This run uses the ASAP7 PDK with modified .lib files. The gates' delay, capacitance and power values were changed, so the results differ from those of the original ASAP7. The other PDK files (.lef, .gds, wire RC) are unchanged.

### src/rtl/temp_monitor.sv
// Multi-channel temperature monitor: averages N channels per sample and raises a
// persistence-filtered, hysteresis-cleared alarm. Optional TEMP_MON_MAX_EN adds max_temp.
module temp_monitor #(
  parameter int W       = 16,
  parameter int N       = 4,
  parameter int PERSIST = 3,
  parameter int HYST    = 1
) (
  input  logic           clk,
  input  logic           rst,
  input  logic           sample_valid,
  input  logic [N*W-1:0] temps,
  input  logic [W-1:0]   threshold,
  output logic [W-1:0]   avg,
  output logic           avg_valid,
  output logic [1:0]     state,
`ifdef TEMP_MON_MAX_EN
  output logic [W-1:0]   max_temp,
`endif
  output logic           too_hot
);

  localparam int          LOG2N     = (N > 1) ? $clog2(N) : 0;
  localparam int          SW        = W + LOG2N;
  localparam logic [3:0]  PERSIST_C = 4'(PERSIST);
  localparam logic [W-1:0] HYST_W   = W'(HYST);

  localparam logic [1:0] ST_COOL = 2'd0;
  localparam logic [1:0] ST_WARM = 2'd1;
  localparam logic [1:0] ST_HOT  = 2'd2;

  // Sum is carried at W+log2(N) bits so no channel combination can wrap.
  function automatic logic [W-1:0] chan_avg(input logic [N*W-1:0] t);
    logic [SW-1:0] acc;
    acc = {SW{1'b0}};
    for (int i = 0; i < N; i++) begin
      acc = acc + SW'(t[i*W +: W]);
    end
    return W'(acc >> LOG2N);
  endfunction

  function automatic logic [W-1:0] chan_max(input logic [N*W-1:0] t);
    logic [W-1:0] m;
    m = {W{1'b0}};
    for (int i = 0; i < N; i++) begin
      if (t[i*W +: W] > m) begin
        m = t[i*W +: W];
      end else begin
        m = m;
      end
    end
    return m;
  endfunction

  // Clear level for HOT; floors at zero so a zero threshold latches the alarm.
  function automatic logic [W-1:0] sat_sub_hyst(input logic [W-1:0] a);
    return (a > HYST_W) ? (a - HYST_W) : {W{1'b0}};
  endfunction

  logic [W-1:0] avg_r;
  logic         avg_valid_r;
  logic [W-1:0] thr_r;
  logic [W-1:0] avg_s;
  logic [1:0]   state_r;
  logic [1:0]   state_nxt_s;
  logic [3:0]   cnt_r;
  logic [3:0]   cnt_nxt_s;
  logic [3:0]   cnt_inc_s;
  logic         too_hot_r;
  logic         too_hot_nxt_s;
  logic         over_s;
  logic [W-1:0] hot_exit_s;
`ifdef TEMP_MON_MAX_EN
  logic [W-1:0] max_r;
  logic [W-1:0] max_s;
`endif

  // Channel reduction for the incoming sample.
  always_comb begin
    avg_s = chan_avg(temps);
`ifdef TEMP_MON_MAX_EN
    max_s = chan_max(temps);
`endif
  end

  // Sample capture: avg, paired threshold and the one-cycle avg_valid pulse.
  always_ff @(posedge clk) begin
    if (rst) begin
      avg_r       <= {W{1'b0}};
      avg_valid_r <= 1'b0;
      thr_r       <= {W{1'b0}};
`ifdef TEMP_MON_MAX_EN
      max_r       <= {W{1'b0}};
`endif
    end else begin
      avg_valid_r <= sample_valid;
      if (sample_valid) begin
        avg_r <= avg_s;
        thr_r <= threshold;
`ifdef TEMP_MON_MAX_EN
        max_r <= max_s;
`endif
      end
    end
  end

  // Over-threshold decision and HOT exit level for the pending average.
  always_comb begin
    hot_exit_s = sat_sub_hyst(thr_r);
    cnt_inc_s  = cnt_r + 4'd1;
`ifdef TEMP_MON_MAX_EN
    over_s     = (avg_r > thr_r) || (max_r > thr_r);
`else
    over_s     = (avg_r > thr_r);
`endif
  end

  // FSM state register; alarm is registered alongside so it tracks state exactly.
  always_ff @(posedge clk) begin
    if (rst) begin
      state_r   <= ST_COOL;
      cnt_r     <= 4'd0;
      too_hot_r <= 1'b0;
    end else begin
      state_r   <= state_nxt_s;
      cnt_r     <= cnt_nxt_s;
      too_hot_r <= too_hot_nxt_s;
    end
  end

  // FSM next state: advances only when a fresh average is presented.
  always_comb begin
    state_nxt_s = state_r;
    cnt_nxt_s   = cnt_r;
    if (avg_valid_r) begin
      case (state_r)
        ST_WARM: begin
          if (over_s) begin
            cnt_nxt_s   = cnt_inc_s;
            state_nxt_s = (cnt_inc_s >= PERSIST_C) ? ST_HOT : ST_WARM;
          end else begin
            cnt_nxt_s   = 4'd0;
            state_nxt_s = ST_COOL;
          end
        end
        ST_HOT: begin
          if (avg_r < hot_exit_s) begin
            cnt_nxt_s   = 4'd0;
            state_nxt_s = ST_COOL;
          end else begin
            cnt_nxt_s   = cnt_r;
            state_nxt_s = ST_HOT;
          end
        end
        // COOL, and the unused encoding which behaves as COOL.
        default: begin
          if (over_s) begin
            cnt_nxt_s   = 4'd1;
            state_nxt_s = (PERSIST_C == 4'd1) ? ST_HOT : ST_WARM;
          end else begin
            cnt_nxt_s   = 4'd0;
            state_nxt_s = ST_COOL;
          end
        end
      endcase
    end else begin
      state_nxt_s = state_r;
      cnt_nxt_s   = cnt_r;
    end
  end

  // FSM output decode for the next registered alarm value.
  always_comb begin
    too_hot_nxt_s = (state_nxt_s == ST_HOT);
  end

  assign avg       = avg_r;
  assign avg_valid = avg_valid_r;
  assign state     = state_r;
  assign too_hot   = too_hot_r;
`ifdef TEMP_MON_MAX_EN
  assign max_temp  = max_r;
`endif

endmodule

### config.mk
export PLATFORM = asap7
export DESIGN_NAME = temp_monitor
export DESIGN_NICKNAME = d
export VERILOG_FILES = /design/src/rtl/temp_monitor.sv
export SDC_FILE = /design/constraint.sdc
export NUM_CORES = 1
export LEC_CHECK = 0
export BUFFER_PORTS_ARGS = -buffer_cell BUFx2_ASAP7_75t_R
export CAP_MARGIN = 5
export CORE_MARGIN = 1
export CORE_UTILIZATION = 50
export CORNER = WC
export DETAILED_ROUTE_END_ITERATION = 7
export PLACE_DENSITY = 0.82
export SKIP_CTS_REPAIR_TIMING = 1
export SYNTH_ARGS = -nofsm -noshare
export SYNTH_HDL_FRONTEND = slang
export SYNTH_SLANG_ARGS = --single-unit
export WC_NLDM_LIB_FILES = /design/modified/asap7sc7p5t_AO_RVT_SS_nldm_211120.lib /design/modified/asap7sc7p5t_INVBUF_RVT_SS_nldm_220122.lib /design/modified/asap7sc7p5t_OA_RVT_SS_nldm_211120.lib /design/modified/asap7sc7p5t_SIMPLE_RVT_SS_nldm_211120.lib /design/modified/asap7sc7p5t_SEQ_RVT_SS_nldm_220123.lib
### constraint.sdc
# times in ps, capacitances in fF
create_clock -name clk -period 1690 [get_ports clk]
set_input_delay 338 -clock clk [delete_from_list [all_inputs] [get_ports clk]]
set_output_delay 338 -clock clk [all_outputs]
set_load 5 [all_outputs]
### asap7_excerpts/config.mk
# Excerpt of asap7/config.mk
# The design's config.mk overrides what is set with ?=.
export DONT_USE_CELLS          = *x1p*_ASAP7* *xp*_ASAP7*
export DONT_USE_CELLS          += SDF* ICG*
export PLACE_DENSITY ?= 0.60
export MIN_ROUTING_LAYER       ?= M2
export MIN_CLK_ROUTING_LAYER   ?= M4
export MAX_ROUTING_LAYER       ?= M7
### asap7_excerpts/tech.lef
# Excerpt of asap7/lef/asap7_tech_1x_201209.lef
LAYER M2
  TYPE ROUTING ;
  DIRECTION HORIZONTAL ;
  WIDTH 0.018 ;
  PITCH 0.045 0.036 ;
END M2
LAYER M3
  TYPE ROUTING ;
  DIRECTION VERTICAL ;
  PITCH 0.036 ;
  WIDTH 0.018 ;
END M3
LAYER M4
  TYPE ROUTING ;
  DIRECTION HORIZONTAL ;
  PITCH 0.048 ;
  WIDTH 0.024 ;
END M4
LAYER M5
  TYPE ROUTING ;
  DIRECTION VERTICAL ;
  PITCH 0.048 ;
  WIDTH 0.024 ;
END M5
LAYER M6
  TYPE ROUTING ;
  DIRECTION HORIZONTAL ;
  PITCH 0.064 ;
  WIDTH 0.032 ;
END M6
LAYER M7
  TYPE ROUTING ;
  DIRECTION VERTICAL ;
  PITCH 0.064 ;
  WIDTH 0.032 ;
  TYPE ROUTING ;
  DIRECTION VERTICAL ;
END M7
# Excerpt of asap7/lef/asap7sc7p5t_28_R_1x_220121a.lef
SITE asap7sc7p5t
  CLASS CORE ;
  SIZE 0.054 BY 0.270 ;
END asap7sc7p5t
### asap7_excerpts/setRC.tcl
# Excerpt of asap7/setRC.tcl
# kohm/um and fF/um, for estimates until the routed wires are extracted.
set_layer_rc -layer M2 -resistance 4.62311E-02 -capacitance 1.84542E-01
set_layer_rc -layer M3 -resistance 3.63251E-02 -capacitance 1.53955E-01
set_layer_rc -layer M4 -resistance 2.03083E-02 -capacitance 1.89434E-01
set_layer_rc -layer M5 -resistance 1.93005E-02 -capacitance 1.71593E-01
set_layer_rc -layer M6 -resistance 1.18619E-02 -capacitance 1.76146E-01
set_layer_rc -layer M7 -resistance 1.25311E-02 -capacitance 1.47030E-01
set_wire_rc -signal -resistance 3.23151E-02 -capacitance 1.73323E-01
set_wire_rc -clock -resistance 5.13971E-02 -capacitance 1.44549E-01
### asap7_excerpts/modified/cells.lib
/* modified .lib (not the original values) */
/* Excerpt of the modified library that the flow read. Cells: for some kinds of gate, the type with
   the most total area after synthesis (run 1). Some cells of the worst setup path after synthesis
   (run 1) are included. Some of that path's arcs have their delay table, with only the index points
   near the path's slews and loads. Of an arc's conditions, only those that set its delay on the
   path are kept. The other tables are samples, cut to their first index points. All files have the
   units and conditions of the first. Everything else is left out. */
/* /design/modified/asap7sc7p5t_AO_RVT_SS_nldm_211120.lib (modified) */
library (asap7sc7p5t_AO_RVT_SS_nldm_211120) {
  delay_model : table_lookup;
  capacitive_load_unit (1,ff);
  leakage_power_unit : "1pW";
  time_unit : "1ps";
  voltage_unit : "1V";
  input_threshold_pct_fall : 50;
  input_threshold_pct_rise : 50;
  nom_voltage : 0.63;
  output_threshold_pct_fall : 50;
  output_threshold_pct_rise : 50;
  slew_lower_threshold_pct_fall : 10;
  slew_lower_threshold_pct_rise : 10;
  slew_upper_threshold_pct_fall : 90;
  slew_upper_threshold_pct_rise : 90;
  lu_table_template (delay_template_7x7_x1) {
    variable_1 : input_net_transition;
    variable_2 : total_output_net_capacitance;
  }
  cell (AO21x1_ASAP7_75t_R) {
    area : 0.08748;
    leakage_power () {
      value : 1180.72;
    }
    pin (Y) {
      direction : output;
      function : "(A1 * A2) + (B)";
      timing () {
        related_pin : "A1";
        timing_sense : positive_unate;
        timing_type : combinational;
        cell_rise (delay_template_7x7_x1) {
          index_1 ("5, 10, 20");
          index_2 ("0.72, 1.44, 2.88");
          values ( \
            "17.9072, 21.7177, 28.7382", \
            "18.8236, 22.6364, 29.6558", \
            "20.5959, 24.3838, 31.4056" \
          );
        }
      }
    }
    pin (A1) {
      direction : input;
      capacitance : 0.41675;
    }
    pin (A2) {
      direction : input;
      capacitance : 0.427884;
    }
    pin (B) {
      direction : input;
      capacitance : 0.428604;
    }
  }
}
/* /design/modified/asap7sc7p5t_INVBUF_RVT_SS_nldm_220122.lib (modified) */
library (asap7sc7p5t_INVBUF_RVT_SS_nldm_211120) {
  lu_table_template (delay_template_7x7_x1) {
    variable_1 : input_net_transition;
    variable_2 : total_output_net_capacitance;
  }
  cell (BUFx2_ASAP7_75t_R) {
    area : 0.0729;
    leakage_power () {
      value : 1810.46;
    }
    pin (Y) {
      direction : output;
      function : "A";
      timing () {
        related_pin : "A";
        timing_sense : positive_unate;
        timing_type : combinational;
        cell_rise (delay_template_7x7_x1) {
          index_1 ("5, 10, 20");
          index_2 ("1.44, 2.88, 5.76");
          values ( \
            "23.6749, 28.8137, 38.1844", \
            "25.5151, 30.6768, 39.9512", \
            "29.0001, 34.1153, 43.4947" \
          );
        }
      }
    }
    pin (A) {
      direction : input;
      capacitance : 0.430525;
    }
  }
  cell (INVx1_ASAP7_75t_R) {
    area : 0.04374;
    leakage_power () {
      value : 594.013;
    }
    pin (Y) {
      direction : output;
      function : "!A";
      timing () {
        related_pin : "A";
        timing_sense : negative_unate;
        timing_type : combinational;
        cell_fall (delay_template_7x7_x1) {
          index_1 ("40, 80, 160");
          index_2 ("0.72, 1.44");
          values ( \
            "14.0111, 18.3561", \
            "18.8952, 25.1588", \
            "25.5693, 34.2184" \
          );
        }
      }
    }
    pin (A) {
      direction : input;
      capacitance : 0.376198;
    }
  }
}
/* /design/modified/asap7sc7p5t_OA_RVT_SS_nldm_211120.lib (modified) */
library (asap7sc7p5t_OA_RVT_SS_nldm_211120) {
  lu_table_template (delay_template_7x7_x1) {
    variable_1 : input_net_transition;
    variable_2 : total_output_net_capacitance;
  }
  cell (OA211x2_ASAP7_75t_R) {
    area : 0.11664;
    leakage_power () {
      value : 1167.25;
    }
    pin (Y) {
      direction : output;
      function : "(A1 * B * C) + (A2 * B * C)";
      timing () {
        related_pin : "C";
        timing_sense : positive_unate;
        timing_type : combinational;
        when : "(A1 * A2 * B)";
        cell_fall (delay_template_7x7_x1) {
          index_1 ("20, 40, 80");
          index_2 ("1.44, 2.88, 5.76");
          values ( \
            "46.9995, 51.9074, 59.5555", \
            "52.7893, 57.6696, 65.3531", \
            "64.5338, 69.3526, 77.0387" \
          );
        }
      }
    }
    pin (A1) {
      direction : input;
      capacitance : 0.429892;
    }
    pin (A2) {
      direction : input;
      capacitance : 0.457333;
    }
    pin (B) {
      direction : input;
      capacitance : 0.346695;
    }
    pin (C) {
      direction : input;
      capacitance : 0.356398;
    }
  }
}
/* /design/modified/asap7sc7p5t_SIMPLE_RVT_SS_nldm_211120.lib (modified) */
library (asap7sc7p5t_SIMPLE_RVT_SS_nldm_211120) {
  lu_table_template (delay_template_7x7_x1) {
    variable_1 : input_net_transition;
    variable_2 : total_output_net_capacitance;
  }
  power_lut_template (power_template_7x7_x1) {
    variable_1 : input_transition_time;
    variable_2 : total_output_net_capacitance;
  }
  cell (AND3x1_ASAP7_75t_R) {
    area : 0.08748;
    leakage_power () {
      value : 1553.03;
    }
    pin (Y) {
      direction : output;
      function : "(A * B * C)";
      timing () {
        related_pin : "A";
        timing_sense : positive_unate;
        timing_type : combinational;
        cell_rise (delay_template_7x7_x1) {
          index_1 ("5, 10");
          index_2 ("0.72, 1.44, 2.88");
          values ( \
            "26.214, 30.9827, 39.2558", \
            "27.2035, 31.9441, 40.2408" \
          );
        }
      }
    }
    pin (A) {
      direction : input;
      capacitance : 0.416988;
    }
    pin (B) {
      direction : input;
      capacitance : 0.388461;
    }
    pin (C) {
      direction : input;
      capacitance : 0.387861;
    }
  }
  cell (FAx1_ASAP7_75t_R) {
    area : 0.20412;
    leakage_power () {
      value : 1523.26;
    }
    pin (CON) {
      direction : output;
      function : "(!A * !B) + (!A * !CI) + (!B * !CI)";
      timing () {
        related_pin : "B";
        timing_sense : negative_unate;
        timing_type : combinational;
        when : "(!A * CI)";
        cell_rise (delay_template_7x7_x1) {
          index_1 ("5, 10, 20, 40, 80, 160");
          index_2 ("0.72, 1.44");
          values ( \
            "32.1281, 41.7706", \
            "33.2778, 42.9509", \
            "35.9764, 45.7394", \
            "42.0942, 51.8513", \
            "53.5292, 64.6953", \
            "68.6879, 83.5335" \
          );
        }
      }
      internal_power () {
        related_pin : "CI";
        when : "(!A * B)";
        rise_power (power_template_7x7_x1) {
          index_1 ("5, 10");
          index_2 ("0.72, 1.44, 2.88");
          values ( \
            "0.0869364, 0.087246, 0.0876535", \
            "0.0864064, 0.0869412, 0.0874505" \
          );
        }
      }
    }
    pin (SN) {
      direction : output;
      function : "(A * B * !CI) + (A * !B * CI) + (!A * B * CI) + (!A * !B * !CI)";
    }
    pin (A) {
      direction : input;
      capacitance : 1.09292;
    }
    pin (B) {
      direction : input;
      capacitance : 1.19585;
    }
    pin (CI) {
      direction : input;
      capacitance : 0.907465;
    }
  }
  cell (NAND2x1_ASAP7_75t_R) {
    area : 0.08748;
    leakage_power () {
      value : 1009.7;
    }
    pin (Y) {
      direction : output;
      function : "(!A) + (!B)";
      timing () {
        related_pin : "A";
        timing_sense : negative_unate;
        timing_type : combinational;
        cell_rise (delay_template_7x7_x1) {
          index_1 ("5, 10");
          index_2 ("0.72, 1.44, 2.88");
          values ( \
            "11.0202, 14.5146, 21.3561", \
            "12.2307, 15.7551, 22.625" \
          );
        }
      }
    }
    pin (A) {
      direction : input;
      capacitance : 0.832409;
    }
    pin (B) {
      direction : input;
      capacitance : 0.832;
    }
  }
  cell (NOR2x1_ASAP7_75t_R) {
    area : 0.08748;
    leakage_power () {
      value : 1054.97;
    }
    pin (Y) {
      direction : output;
      function : "(!A * !B)";
      timing () {
        related_pin : "A";
        timing_sense : negative_unate;
        timing_type : combinational;
        cell_rise (delay_template_7x7_x1) {
          index_1 ("5, 10, 20");
          index_2 ("0.72, 1.44, 2.88");
          values ( \
            "17.2914, 23.0576, 34.4639", \
            "19.3152, 25.1241, 36.5774", \
            "22.8187, 28.671, 40.194" \
          );
        }
      }
    }
    pin (A) {
      direction : input;
      capacitance : 0.855587;
    }
    pin (B) {
      direction : input;
      capacitance : 0.869645;
    }
  }
  cell (OR2x2_ASAP7_75t_R) {
    area : 0.08748;
    leakage_power () {
      value : 1331.15;
    }
    pin (Y) {
      direction : output;
      function : "(A) + (B)";
    }
    pin (A) {
      direction : input;
      capacitance : 0.473034;
    }
    pin (B) {
      direction : input;
      capacitance : 0.486821;
    }
  }
  cell (OR4x1_ASAP7_75t_R) {
    area : 0.10206;
    pin (Y) {
      direction : output;
      function : "(A) + (B) + (C) + (D)";
      timing () {
        related_pin : "C";
        timing_sense : positive_unate;
        timing_type : combinational;
        cell_fall (delay_template_7x7_x1) {
          index_1 ("10, 20");
          index_2 ("0.72, 1.44");
          values ( \
            "57.9683, 64.4088", \
            "59.8746, 66.3078" \
          );
        }
      }
    }
    pin (A) {
      direction : input;
      capacitance : 0.553988;
    }
    pin (B) {
      direction : input;
      capacitance : 0.50988;
    }
    pin (C) {
      direction : input;
      capacitance : 0.505853;
    }
    pin (D) {
      direction : input;
      capacitance : 0.524946;
    }
  }
  cell (XNOR2x2_ASAP7_75t_R) {
    area : 0.16038;
    leakage_power () {
      value : 2820.77;
    }
    pin (Y) {
      direction : output;
      function : "(A * B) + (!A * !B)";
      timing () {
        related_pin : "A";
        timing_sense : negative_unate;
        timing_type : combinational;
        when : "!B";
        cell_rise (delay_template_7x7_x1) {
          index_1 ("10, 20, 40");
          index_2 ("1.44, 2.88");
          values ( \
            "36.3385, 40.5825", \
            "38.3646, 42.6161", \
            "42.0505, 46.2996" \
          );
        }
      }
      internal_power () {
        related_pin : "B";
        when : "!A";
        rise_power (power_template_7x7_x1) {
          index_1 ("5, 10, 20");
          index_2 ("1.44, 2.88, 5.76");
          values ( \
            "0.220134, 0.223275, 0.226315", \
            "0.21812, 0.221195, 0.224247", \
            "0.216133, 0.219225, 0.222293" \
          );
        }
      }
    }
    pin (A) {
      direction : input;
      capacitance : 0.595446;
    }
    pin (B) {
      direction : input;
      capacitance : 0.566802;
    }
  }
}
/* /design/modified/asap7sc7p5t_SEQ_RVT_SS_nldm_220123.lib (modified) */
library (asap7sc7p5t_SEQ_RVT_SS_nldm_220123) {
  lu_table_template (delay_template_7x7) {
    variable_1 : input_net_transition;
    variable_2 : total_output_net_capacitance;
  }
  power_lut_template (passive_power_template_7x1) {
    variable_1 : input_transition_time;
  }
  cell (DFFHQNx1_ASAP7_75t_R) {
    area : 0.2916;
    leakage_power () {
      value : 1763.01;
    }
    pin (QN) {
      direction : output;
      function : "IQN";
      timing () {
        related_pin : "CLK";
        timing_sense : non_unate;
        timing_type : rising_edge;
        cell_rise (delay_template_7x7) {
          index_1 ("5, 10, 20");
          index_2 ("0.72, 1.44, 2.88");
          values ( \
            "63.382, 70.4119, 81.9231", \
            "65.0445, 72.0696, 83.5861", \
            "68.4302, 75.4509, 86.9631" \
          );
        }
      }
    }
    pin (CLK) {
      direction : input;
      capacitance : 0.388575;
      internal_power () {
        when : "(!D * !QN)";
        fall_power (passive_power_template_7x1) {
          index_1 ("5, 10");
          values ( \
            "0.324937, 0.323423" \
          );
        }
      }
    }
    pin (D) {
      direction : input;
      capacitance : 0.456512;
    }
    ff (IQN,IQNN) {
      clocked_on : "CLK";
      next_state : "!D";
    }
  }
}
The following results are with the modified .lib, not the original.
* After elaboration in Yosys (flattened, before gate mapping)
Index checks and enable logic that the tools add are counted.
Cells by class: add/sub/neg operators 5, $lt $le $gt $ge 4, equality and inequality tests 4, muxes and demuxes 11, reductions and logical operators 1
Operators with widths (count):
- 17-bit by 16-bit adder with 18-bit output | 1
- 18-bit by 16-bit adder with 18-bit output | 1
- 16-bit by 16-bit adder with 17-bit output | 1
- 16-bit by 1-bit greater-than comparator with 1-bit output (second input constant) | 1
- 16-bit greater-than comparator | 1
- 16-bit less-than comparator | 1
- 16-bit 2-to-1 mux | 1
- 16-bit by 1-bit subtractor with 16-bit output (second input constant) | 1
- 2-bit 2-to-1 mux | 4
- 4-bit 2-to-1 mux | 2
- 4-bit one-hot mux with 2 select lines | 1
- 4-bit by 1-bit adder with 4-bit output (second input constant) | 1
- 2-bit equality test (second input constant) | 2
- 4-bit by 2-bit greater-or-equal comparator with 1-bit output (second input constant) | 1
- 2-bit one-hot mux with 2 select lines | 1
- 2-bit by 1-bit equality test with 1-bit output (second input constant) | 1
- 1-bit 2-to-1 mux | 2
- 2-bit != test (second input constant) | 1
- 2-bit AND reduction | 1
Storage, ports and cells: flip-flop bits (word level) 40, output and inout port bits 20, word-level logic and storage cells 31

* Logic depth before layout (Yosys ltp)
Gate-level depths: netlist (run 1).
depth after elaboration 7, depth in mapped cells 16, mapped depth without buffers 16

* Worst setup path after synthesis (run 1)
Ideal clock, no wire load.
kind input to register, start input temps[18], end register avg_r[9] (netlist: avg[9]), setup time 25.2 ps, arrival 954.3 ps, slack 710.6 ps, stages 15, path buffers 1, cell sequence FAx1 INVx1 FAx1 FAx1 INVx1 MAJx2 OA221x2 OR2x2 MAJx2 OA21x2 OR4x1 OA211x2 XNOR2x2 OA211x2 BUFx2
On the way: word-level cells in the longest chain between the ends 3
RTL lines:
- from (decl) | line 12 | input logic [N*W-1:0] temps,
- 16-bit by 16-bit adder with 17-bit output | line 37 | acc = acc + SW'(t[i*W +: W]);
- 17-bit by 16-bit adder with 18-bit output | line 37
- 18-bit by 16-bit adder with 18-bit output | line 37
- to (signal assigned) | line 89 | avg_r <= {W{1'b0}};
- to (signal assigned) | line 98 | avg_r <= avg_s;
- to (decl) | line 60 | logic [W-1:0] avg_r;
Every way passes these cells. A chain may end at the register's enable or synchronous reset.

* Final worst setup path (run 1)
start input temps[18], end register avg_r[13] (netlist: avg[13])
Same word-level chain as after synthesis.

* Cells and area after synthesis (run 1), for the excerpt's cell types
Instances and area:
- DFFHQNx1 | count 40, total area 11.664 um^2
- FAx1 | count 32, total area 6.532 um^2
- XNOR2x2 | count 33, total area 5.293 um^2
- OA211x2 | count 40, total area 4.666 um^2
- NAND2x1 | count 48, total area 4.199 um^2
- BUFx2 | count 50, total area 3.645 um^2
- INVx1 | count 81, total area 3.543 um^2
- AND3x1 | count 19, total area 1.662 um^2
- AO21x1 | count 19, total area 1.662 um^2
- OR2x2 | count 14, total area 1.225 um^2
- OR4x1 | count 7, total area 0.714 um^2
- NOR2x1 | count 7, total area 0.612 um^2
- types not in the excerpt (23) | count 154, total area 19.100 um^2
- all cells | count 544, total area 64.516 um^2

* Slew, load and delay along the worst setup path after synthesis (run 1)
Ideal clock, no wire load.
Start of the path: kind input to register, input arrival 338.0 ps
Arc by arc:
- FAx1 | timing arc B to CON, edges fall to rise, input transition 0.0 ps, fanout 1, load capacitance 0.38 fF, arc delay 26.4 ps
- FAx1 | timing arc CON to SN, edges rise to fall, input transition 46.7 ps, fanout 1, load capacitance 0.38 fF, arc delay 22.7 ps
- INVx1 | timing arc A to Y, edges fall to rise, input transition 29.2 ps, fanout 1, load capacitance 0.90 fF, arc delay 14.8 ps
- FAx1 | timing arc CI to SN, edges rise to fall, input transition 17.2 ps, fanout 3, load capacitance 2.02 fF, arc delay 101.3 ps
- FAx1 | timing arc B to CON, edges fall to rise, input transition 73.7 ps, fanout 2, load capacitance 0.94 fF, arc delay 55.1 ps
- INVx1 | timing arc A to Y, edges rise to fall, input transition 72.3 ps, fanout 1, load capacitance 0.57 fF, arc delay 16.7 ps
- MAJx2 | timing arc C to Y, edges fall to fall, input transition 17.7 ps, fanout 2, load capacitance 1.31 fF, arc delay 45.3 ps
- OA221x2 | timing arc B2 to Y, edges fall to fall, input transition 21.1 ps, fanout 3, load capacitance 1.34 fF, arc delay 40.9 ps
- OR2x2 | timing arc A to Y, edges fall to fall, input transition 16.8 ps, fanout 2, load capacitance 1.08 fF, arc delay 38.0 ps
- MAJx2 | timing arc C to Y, edges fall to fall, input transition 16.2 ps, fanout 1, load capacitance 0.52 fF, arc delay 41.8 ps
- OA21x2 | timing arc A2 to Y, edges fall to fall, input transition 17.2 ps, fanout 2, load capacitance 1.02 fF, arc delay 29.6 ps
- OR4x1 | timing arc C to Y, edges fall to fall, input transition 12.3 ps, fanout 1, load capacitance 0.35 fF, arc delay 55.1 ps
- OA211x2 | timing arc C to Y, edges fall to fall, input transition 21.2 ps, fanout 1, load capacitance 0.60 fF, arc delay 44.5 ps
- XNOR2x2 | timing arc A to Y, edges fall to rise, input transition 15.7 ps, fanout 1, load capacitance 0.46 fF, arc delay 34.6 ps
- OA211x2 | timing arc A2 to Y, edges rise to rise, input transition 10.6 ps, fanout 1, load capacitance 0.43 fF, arc delay 26.7 ps
- BUFx2 | timing arc A to Y, edges rise to rise, input transition 12.2 ps, fanout 1, load capacitance 0.46 fF, arc delay 22.8 ps
End of the path: arrival 954.3 ps, required time 1664.8 ps, slack 710.6 ps

The following results are with the modified .lib, not the original.
==> out/results.txt, run 1 <==
R2R cell count: 11
Worst R2R Start: thr_r[0]
Peak VDD IR: 0.00114 V
crit path max fanout: 3
top cells by area, synth: DFFHQNx1 (18%), FAx1 (10%), XNOR2x2 (8.2%)
status: completed
Total Wirelength: 1160 um
type of the worst setup path: in2reg
Yosys top cell by area: DFFHQNx1
LEAKAGE: 546 nW
Mapped Cells: 544
area delta synth->final: 10.1%
area of the mapped netlist: 64.5 um2
starting density of the core: 51.6%
YS warnings: 1
routed vias: 4,727
Final Hold Violating Endpoints: 0
die area: 178 um2
Mapped Nets: 659
Mapped Avg Cell Area: 0.119 um2
first-pass iteration count of the detailed router: 4
die span in x: 13.4 um
Setup crit start: temps[18]
footprint of the multi-input gates: 44.8 um2
largest net degree at the start of global routing: 63
FFs w/ async S/R, synth: 0%
RSZ-0062 raised after global routing: false
drt wl/cell: 1.71 um
worst slew pin tran: 251 ps
Non-Filler Instances: 681
vias in the first global route: 4,687
clk sinks: 40
most frequent cells after synthesis: INVx1 (81), BUFx2 (50), NAND2x1 (48), DFFHQNx1 (40), OA211x2 (40)
Core Region: 125 um2
IO Pins: 103
final non-filler cell area: 71.0 um2
layout cell share with drive strength beyond 1: 47.2%
PortBufs: 102
Synth top area share: 18.1%
ys flop type: DFFHQNx1
setup total negative slack: 0 ps
Worst R2R Setup Slack: 1103 ps
Cells after DPL: 673
Final GP Congestion: 0.536
CP required: 1759 ps
H-tree Lvls: 2
Residual DRC: 0
Antenna Nets Post-Route: 0
synthesized flop and latch total: 40
TritonCTS clock tree: built
final period utilization: 57.2%
crit end category: flip-flop
CP endpoint: avg[13]
Rows: 41
Longest Clk Path Bufs: 2
synth unique cells: 35
nature of the critical path startpoint: primary input
ant diodes: 0
vias per cell: 6.94
fmax: 1030 MHz
Die Y: 13.4 um
most numerous cell in the Yosys netlist: INVx1
Final Critical Period: 966 ps
area of placed instances: 69.9 um2
root buffer cell: BUFx4
Seq. cell area: 11.7 um2
final net count: 713
R2R Path End: cnt_r[3]
fill cell count: 636
Clock Skew: 3.54 ps
DRT iter0 DRCs: 89
Setup violations, final: 0
All-Layer GR Usage: 8.08%
Final Max Tran Viols: 0
Worst-Skew Late Latency: 77 ps
Min Hold Slack: 84.6 ps
P per Cell Area: 1430 mW/mm2
CTS Buf Count: 5
Clk pin slew, worst setup/hold paths: 33 ps
Slew HR: 21.7%
sequential element share of the synthesized area: 18.1%
crit path DAT: 1035 ps
first-pass GRT wire length: 1970 um
Hold/Removal Path Class: reg2reg
DP HPWL: 993 um
GRT overflow: 0
Max Cap Violations: 0
## cell type report
type	instances	area share, %
Sequential cell	40	16.4
Clock inverter	2	0.226
Clock buffer	6	1.33
Multi-Input combinational cell	367	63.1
Inverter	81	5.01
Timing Repair Buffer	103	10.6
Tap cell	82	3.37
## metrics by stage
stage,util [%],power [W],setup slack [ps]
3_3_place_gp,56.0,0.0000855,673
5_1_grt,56.9,0.000107,689
4_1_cts,56.9,0.000102,723
2_1_floorplan,-,0.0000790,711
3_5_place_dp,56.0,0.0000869,642
6_report,56.9,0.000102,724
## sequential cells by signal (all words and copies together) (netlist names)
signal     flops
cnt_r          4
thr_r         16
state          2
avg           16
too_hot        1
avg_valid      1
## power breakdown
part | internal [W] | total [W] | switching, W
combinational | 0.0000303 | 0.0000627 | 0.0000319
sequential | 0.0000191 | 0.0000236 | 0.00000443
clock | 0.00000865 | 0.0000155 | 0.00000688
## cells in the final DEF, fill, tap and decap left out, drive strengths merged, types with 2 or more instances in the layout
master,n
OR5,2
OAI21,11
BUF,109
NAND3,2
OA211,40
DFFHQN,40
OA22,5
AOI211,3
AO33,2
NAND2,48
AND2,17
XOR2,18
OA21,19
AO32,8
OR2,14
AND4,9
MAJ,21
AO22,6
OR3,8
AOI21,7
NOR2,7
INV,83
AND3,19
FA,32
OR4,7
AO21,19
AND5,2
XNOR2,33
NOR3,3
## cell families after synthesis
group / after synthesis / synth area share [%]
adder cells (fa/ha/maj): 53 / 14.4
AND/OR/NAND/NOR: 138 / 19.8
flip-flops: 40 / 18.1
buffers and inverters: 137 / 12.5
XOR/XNOR: 51 / 12.7
AO/OA/AOI/OAI: 125 / 22.5
## routing by layer
metal  GRT usage, %  wire (um)
M7                0          0
M6                0          0
M4             2.86        114
M3             17.4        595
M2             16.2        391
M5             2.83         61
## how the worst min path moves through the flow
stage	from	endpoint	slack, ps	cells past startpoint
finish	avg_valid	state[1]	85	2
global route	avg_valid	state[1]	92	2
CTS	avg_valid	state[1]	86	2
detailed placement	avg_valid	state[1]	87	2
global placement	avg_valid	state[1]	85	2
floorplan	avg[14]	avg[14]	87	2
## worst max-delay path, stage by stage
cell     delay [ps]
BUFx2            25
FAx1             54
INVx1            16
FAx1            115
FAx1             72
INVx1            20
MAJx2            47
OA221x2          43
OR5x1            76
NAND3x1          26
NAND2x1          12
AO21x1           26
MAJx2            42
MAJx2            49
NOR3x1           32
NOR3x1           43
No activity file was read; power rests on OpenSTA's default activity.
==> run 2: changes to the inputs <==
Settings changed: ABC_AREA from default to 1, PLACE_DENSITY 0.82 to 0.81.
Clock period 1690 ps to 950 ps, I/O delays scaled along.
The following results are with the modified .lib, not the original.
==> out/results.txt, run 2 <==
status: completed
fmax: 1560 MHz
H-tree Lvls: 2 (unchanged)
Core Region: 142 um2 (+14%)
largest net degree at the start of global routing: 35 (-44%)
crit path max fanout: 3 (unchanged)
Peak VDD IR: 0.000801 V (-30%)
most numerous cell in the Yosys netlist: INVx1
Final Critical Period: 640 ps
Simple-Gate Fraction of Synth Area: 27.7% (+7.9 points)
Die Y: 14.0 um (+5.0%)
die area: 197 um2 (+10%)
CP delay by family, top: adder cells
Seq pwr share: 20.8% (-2.4 points)
Slew HR: 23.2% (+1.5 points)
Total Wirelength: 1250 um (+7.5%)
final net count: 859 (+20%)
Worst Hold End: cnt_r[3]
crit-path max cell delay: 134 ps (+19 ps)
first-pass GRT wire length: 2110 um (+7.4%)
YS warnings: 1 (unchanged)
Final Max Tran Viols: 0 (unchanged)
sequential element share of the synthesized area: 16.1% (-2.0 points)
adder-cell area share of the yosys netlist: 10.1% (-4.3 points)
FFs w/ async S/R, synth: 0% (unchanged)
drt wl/cell: 1.50 um (-12%)
Rows: 44 (+7.3%)
crit end category: flip-flop
Slowest cell on crit path: FAx1
fill cell count: 768 (+21%)
Hold/Removal Path Class: reg2reg
power share of the combinational group: 64.6% (+3.0 points)
critical-path cell list: BUFx2 > FAx1 > INVx1 > FAx1 > FAx1 > NAND2x1 > INVx1 > OAI21x1 > NOR2x1 > OA21x2 > AND3x1 > NAND2x1 > NAND2x1 > XOR2x2 > AOI21x1
GRT overflow: 0 (unchanged)
Min Hold Slack: 85.3 ps (+0.710 ps)
Setup violations, final: 0 (unchanged)
Sw Share: 48.0% (+5.6 points)
area of placed instances: 80.6 um2 (+15%)
CP required: 1009 ps (-750 ps)
most frequent cells after synthesis: INVx1 (146), NAND2x1 (105), OA21x2 (51), AOI21x1 (45), DFFHQNx1 (40)
M4 WL: 134 um (+18%)
R2R Path End: cnt_r[0]
Yosys top cell by area: DFFHQNx1
hold depth: 3 (+1)
synthesized flop and latch total: 40 (unchanged)
Mapped Nets: 768 (+17%)
post-layout util: 57.5% (+0.66 points)
DP HPWL: 1100 um (+11%)
Switch Pwr: 0.0000928 W (+110%)
RSZ-0062 raised after global routing: false
Hold Crit Start: cnt_r[3]
Worst R2R Setup Slack: 505 ps (-597 ps)
Mapped Avg Cell Area: 0.111 um2 (-6.6%)
main combinational cell family by area after synthesis: simple AND/OR/NAND/NOR gates
All-Layer GR Usage: 8.10% (+0.023 points)
Cells after DPL: 825 (+23%)
internal power: 0.0000999 W (+72%)
xor/xnor share of the synthesized area: 6.91% (-5.8 points)
Synth top area share: 16.1% (-2.0 points)
Non-Filler Instances: 833 (+22%)
setup total negative slack: 0 ps (unchanged)
Antenna Nets Post-Route: 0 (unchanged)
IO Pins: 103 (unchanged)
Clock Skew: 3.75 ps (+0.203 ps)
Clock power frac: 14.6% (-0.7 points)
LEAKAGE: 628 nW (+15%)
commonest non-fill, non-tap cell in the layout: INVx1
worst slew pin tran: 246 ps (-4.93 ps)
type of the worst setup path: in2reg
Final Hold Violating Endpoints: 0 (unchanged)
commonest cells after routing, fill and taps aside: INVx1 (147), NAND2x1 (105), BUFx2 (102)
TritonCTS clock tree: built
Compound-Gate Fraction of Synth Area: 25.9% (+3.3 points)
PortBufs: 102 (unchanged)
nature of the critical path startpoint: primary input
Residual DRC: 0 (unchanged)
P per Cell Area: 2360 mW/mm2 (+65%)
Worst R2R Start: thr_r[5]
routed vias: 5,038 (+6.6%)
vias per cell: 6.05 (-13%)
R2R cell count: 17 (+6)
Longest Clk Path Bufs: 2 (unchanged)
DRT iter0 DRCs: 97 (+9.0%)
Final GP Congestion: 0.537 (about the same)
layout cell share with drive strength beyond 1: 35.8% (-11 points)
die span in x: 14.0 um (+5.0%)
CTS Buf Count: 5 (unchanged)
crit path DAT: 699 ps (-337 ps)
root buffer cell: BUFx4
clk sinks: 40 (unchanged)
Clk pin slew, worst setup/hold paths: 36 ps (+3 ps)
Max Cap Violations: 0 (unchanged)
area of the mapped netlist: 72.3 um2 (+12%)
area delta synth->final: 13.2%
Max Used Layer: M5
M2 WL: 469 um (+20%)
M3 wire len: 605 um (+1.7%)
ant diodes: 0 (unchanged)
final non-filler cell area: 81.9 um2 (+15%)
WP buf/inv: 3 (unchanged)
top cells by area, synth: DFFHQNx1 (16%), NAND2x1 (13%), FAx1 (9.0%)
synth unique cells: 35 (unchanged)
final period utilization: 67.4%
vias in the first global route: 5,090 (+8.6%)
first-pass iteration count of the detailed router: 4 (unchanged)
Mapped Cells: 653 (+20%)
ys flop type: DFFHQNx1
footprint of the multi-input gates: 51.1 um2 (+14%)
Seq. cell area: 11.7 um2 (unchanged)
critical path depth: 15 (-1)
starting density of the core: 50.8% (-0.84 points)
Worst-Skew Late Latency: 79 ps (+2 ps)
run 2: metal layers:
metal  up-vias  track usage [%]
M1        2120                -
M2        2671             16.9
M3         204             16.7
M4          43             3.56
M5           0             2.12
M6           0                0
M7           -                0
run 2: worst min-delay path, stage by stage, from the launching register on:
cell and delay [ps]:
DFFHQNx1 79, INVx1 13, OAI21x1 8, AOI21x1 8
run 2: cells by family (layout without fill, tap and decap cells):
family / Yosys count / after routing
AOI/OAI and AO/OA: 169 / 169
xor gates and xnor gates: 31 / 31
adders and majority gates: 38 / 38
buffers and inverters: 183 / 275
DFF: 40 / 40
and+or+nand+nor: 192 / 192
run 2: layout make-up:
class	instances	share of cell area [%]
Multi-Input combinational cell	430	62.3
Sequential cell	40	14.2
Inverter	164	9.51
Timing Repair Buffer	103	9.18
Tap cell	88	3.13
Clock buffer	6	1.16
Clock inverter	2	0.445
run 2: per-stage QoR:
step,total power [W],setup slack (ps)
final,0.000193,310
after global routing,0.000204,269
after CTS,0.000195,301
after detailed placement,0.000167,214
after global placement,0.000165,224
after floorplan,0.000148,285
run 2: worst max-delay path by stage:
stage,from,end,slack [ps]
6_report,temps[18],avg[13],310
5_1_grt,temps[18],avg[13],269
4_1_cts,temps[18],avg[13],301
3_5_place_dp,temps[18],avg[13],214
3_3_place_gp,temps[18],avg[13],224
2_1_floorplan,temps[18],avg[13],285
run 2: power by group through the flow:
| stage | Combinational (W) | Sequential [W] | Clock, W |
|---|---|---|---|
| final | 0.000125 | 0.0000403 | 0.0000283 |
| after global routing | 0.000134 | 0.0000408 | 0.0000297 |
| after CTS | 0.000126 | 0.0000402 | 0.0000286 |
| after detailed placement | 0.000126 | 0.0000413 | 0 |
| after global placement | 0.000124 | 0.0000413 | 0 |
| after floorplan | 0.000109 | 0.0000388 | 0 |
==> run 3: changes to the inputs <==
Settings changed: PLACE_DENSITY 0.81 to 0.84.
Clock period 950 ps to 530 ps, I/O delays scaled along.
The following results are with the modified .lib, not the original.
==> out/results.txt, run 3 (synthesis gave the netlist of run 2 again) <==
type of the worst setup path: in2reg
TritonCTS clock tree: built
Sw Share: 45.8% (-2.2 points)
commonest cells after routing, fill and taps aside: INVx1 (147), NAND2x1 (105), BUFx2 (102)
Seq pwr share: 19.3% (-1.5 points)
commonest non-fill, non-tap cell in the layout: INVx1
starting density of the core: 50.8% (unchanged)
Longest Clk Path Bufs: 2 (unchanged)
LEAKAGE: 690 nW (+9.9%)
die span in x: 14.0 um (unchanged)
vias per cell: 6.05 (about the same)
Worst Hold End: thr_r[13]
crit path DAT: 547 ps (-152 ps)
Die Y: 14.0 um (unchanged)
Worst R2R Start: thr_r[5]
root buffer cell: BUFx4
Seq. cell area: 11.7 um2 (unchanged)
IO Pins: 103 (unchanged)
Final Max Tran Viols: 0 (unchanged)
worst slew pin tran: 270 ps (+24.3 ps)
Final Hold Violating Endpoints: 0 (unchanged)
fill cell count: 750 (-2.3%)
DRT iter0 DRCs: 99 (+2.1%)
power share of the combinational group: 67.2% (+2.6 points)
final net count: 900 (+4.8%)
largest net degree at the start of global routing: 35 (unchanged)
area delta synth->final: 18.3%
Setup WS pre-CTS: -49.0 ps (-263 ps)
footprint of the multi-input gates: 51.1 um2 (unchanged)
Core Region: 142 um2 (unchanged)
Min Hold Slack: 51.3 ps (-34.0 ps)
ant diodes: 0 (unchanged)
Clock power frac: 13.5% (-1.1 points)
first-pass iteration count of the detailed router: 3 (-1)
R2R Path End: cnt_r[2]
P per Cell Area: 4370 mW/mm2 (+85%)
Final GP Congestion: 0.543 (+1.3%)
hold depth: 2 (-1)
layout cell share with drive strength beyond 1: 39.2% (+3.3 points)
post-layout util: 60.1% (+2.6 points)
vias in the first global route: 5,421 (+6.5%)
Setup violations, final: 0 (unchanged)
R2R cell count: 17 (unchanged)
area of placed instances: 84.2 um2 (+4.5%)
internal power: 0.000202 W (+100%)
routed vias: 5,290 (+5.0%)
total power: 0.000374 W (+93%)
Slew HR: 15.6% (-7.6 points)
Max Cap Violations: 0 (unchanged)
PortBufs: 102 (unchanged)
DP HPWL: 1130 um (+2.5%)
Worst-Skew Late Latency: 79 ps (about the same)
Hold/Removal Path Class: in2reg
CTS Buf Count: 5 (unchanged)
crit end category: flip-flop
final period utilization: 91.9%
Clock Skew: 4.44 ps (+0.694 ps)
drt wl/cell: 1.45 um (-3.2%)
Rows: 44 (unchanged)
Final Critical Period: 487 ps
CP required: 590 ps (-419 ps)
Total Wirelength: 1270 um (+1.5%)
clk sinks: 40 (unchanged)
status: completed
RSZ-0062 raised after global routing: false
Clk pin slew, worst setup/hold paths: 36 ps (about the same)
final non-filler cell area: 85.6 um2 (+4.4%)
Peak VDD IR: 0.00137 V (+70%)
H-tree Lvls: 2 (unchanged)
Hold Crit Start: threshold[13]
crit path max fanout: 3 (unchanged)
first-pass GRT wire length: 2230 um (+5.8%)
GRT overflow: 0 (unchanged)
Switch Pwr: 0.000171 W (+85%)
All-Layer GR Usage: 8.51% (+0.41 points)
Antenna Nets Post-Route: 0 (unchanged)
Worst R2R Setup Slack: 81 ps (-424 ps)
fmax: 2050 MHz
nature of the critical path startpoint: primary input
die area: 197 um2 (unchanged)
Residual DRC: 0 (unchanged)
PnR worst setup slack: 43.0 ps (-267 ps)
## run 3: cell type report
class,instances,share of cell area (%)
multi-input combinational,430,59.7
sequential,40,13.6
timing repair buffer,144,13.1
inverter,164,9.10
tap,88,3.00
clock buffer,6,1.11
clock inverter,2,0.426
## run 3: how the worst max path moves through the flow
stage          startpoint  endpoint  slack, ps  cells after the start
6_report        temps[18]   avg[13]         43                     15
5_1_grt         temps[18]   avg[13]         14                     15
4_1_cts         temps[18]   avg[13]         38                     15
3_5_place_dp    temps[18]   avg[13]        -49                     15
3_3_place_gp    temps[18]   avg[13]        -44                     15
2_1_floorplan   temps[18]   avg[13]        -39                     14
## run 3: through the flow
step	TNS (ps)	cells
2_1_floorplan	-141	653
3_3_place_gp	-357	866
3_5_place_dp	-423	866
4_1_cts	0	874
5_1_grt	0	874
6_report	0	874
## run 3: per-layer routing
layer / part of all wire (%) / vias up / global-route usage [%] / wire length, um
M5: 3.5 / 0 / 2.12 / 44
M3: 50 / 250 / 17.9 / 632
M4: 10 / 52 / 3.23 / 133
M2: 36 / 2787 / 18.0 / 457
M6: 0 / 0 / 0 / 0
M7: 0 / - / 0 / 0
M1: - / 2201 / - / -
## run 3: worst max-delay path: stages
cell,delay [ps]
BUFx2,25
FAx1,54
INVx1,16
FAx1,87
FAx1,62
NAND2x1,15
INVx1,13
OAI21x1,14
NOR2x1,19
OA21x2,28
AND3x1,37
NAND2x1,16
NAND2x1,11
XOR2x2,32
AOI21x1,11
## run 3: power groups by stage
stage	clock [W]	sequential [W]	combinational [W]
2_1_floorplan	0	0.0000695	0.000196
5_1_grt	0.0000534	0.0000728	0.000269
4_1_cts	0.0000510	0.0000720	0.000253
3_3_place_gp	0	0.0000737	0.000249
3_5_place_dp	0	0.0000739	0.000253
6_report	0.0000505	0.0000721	0.000251
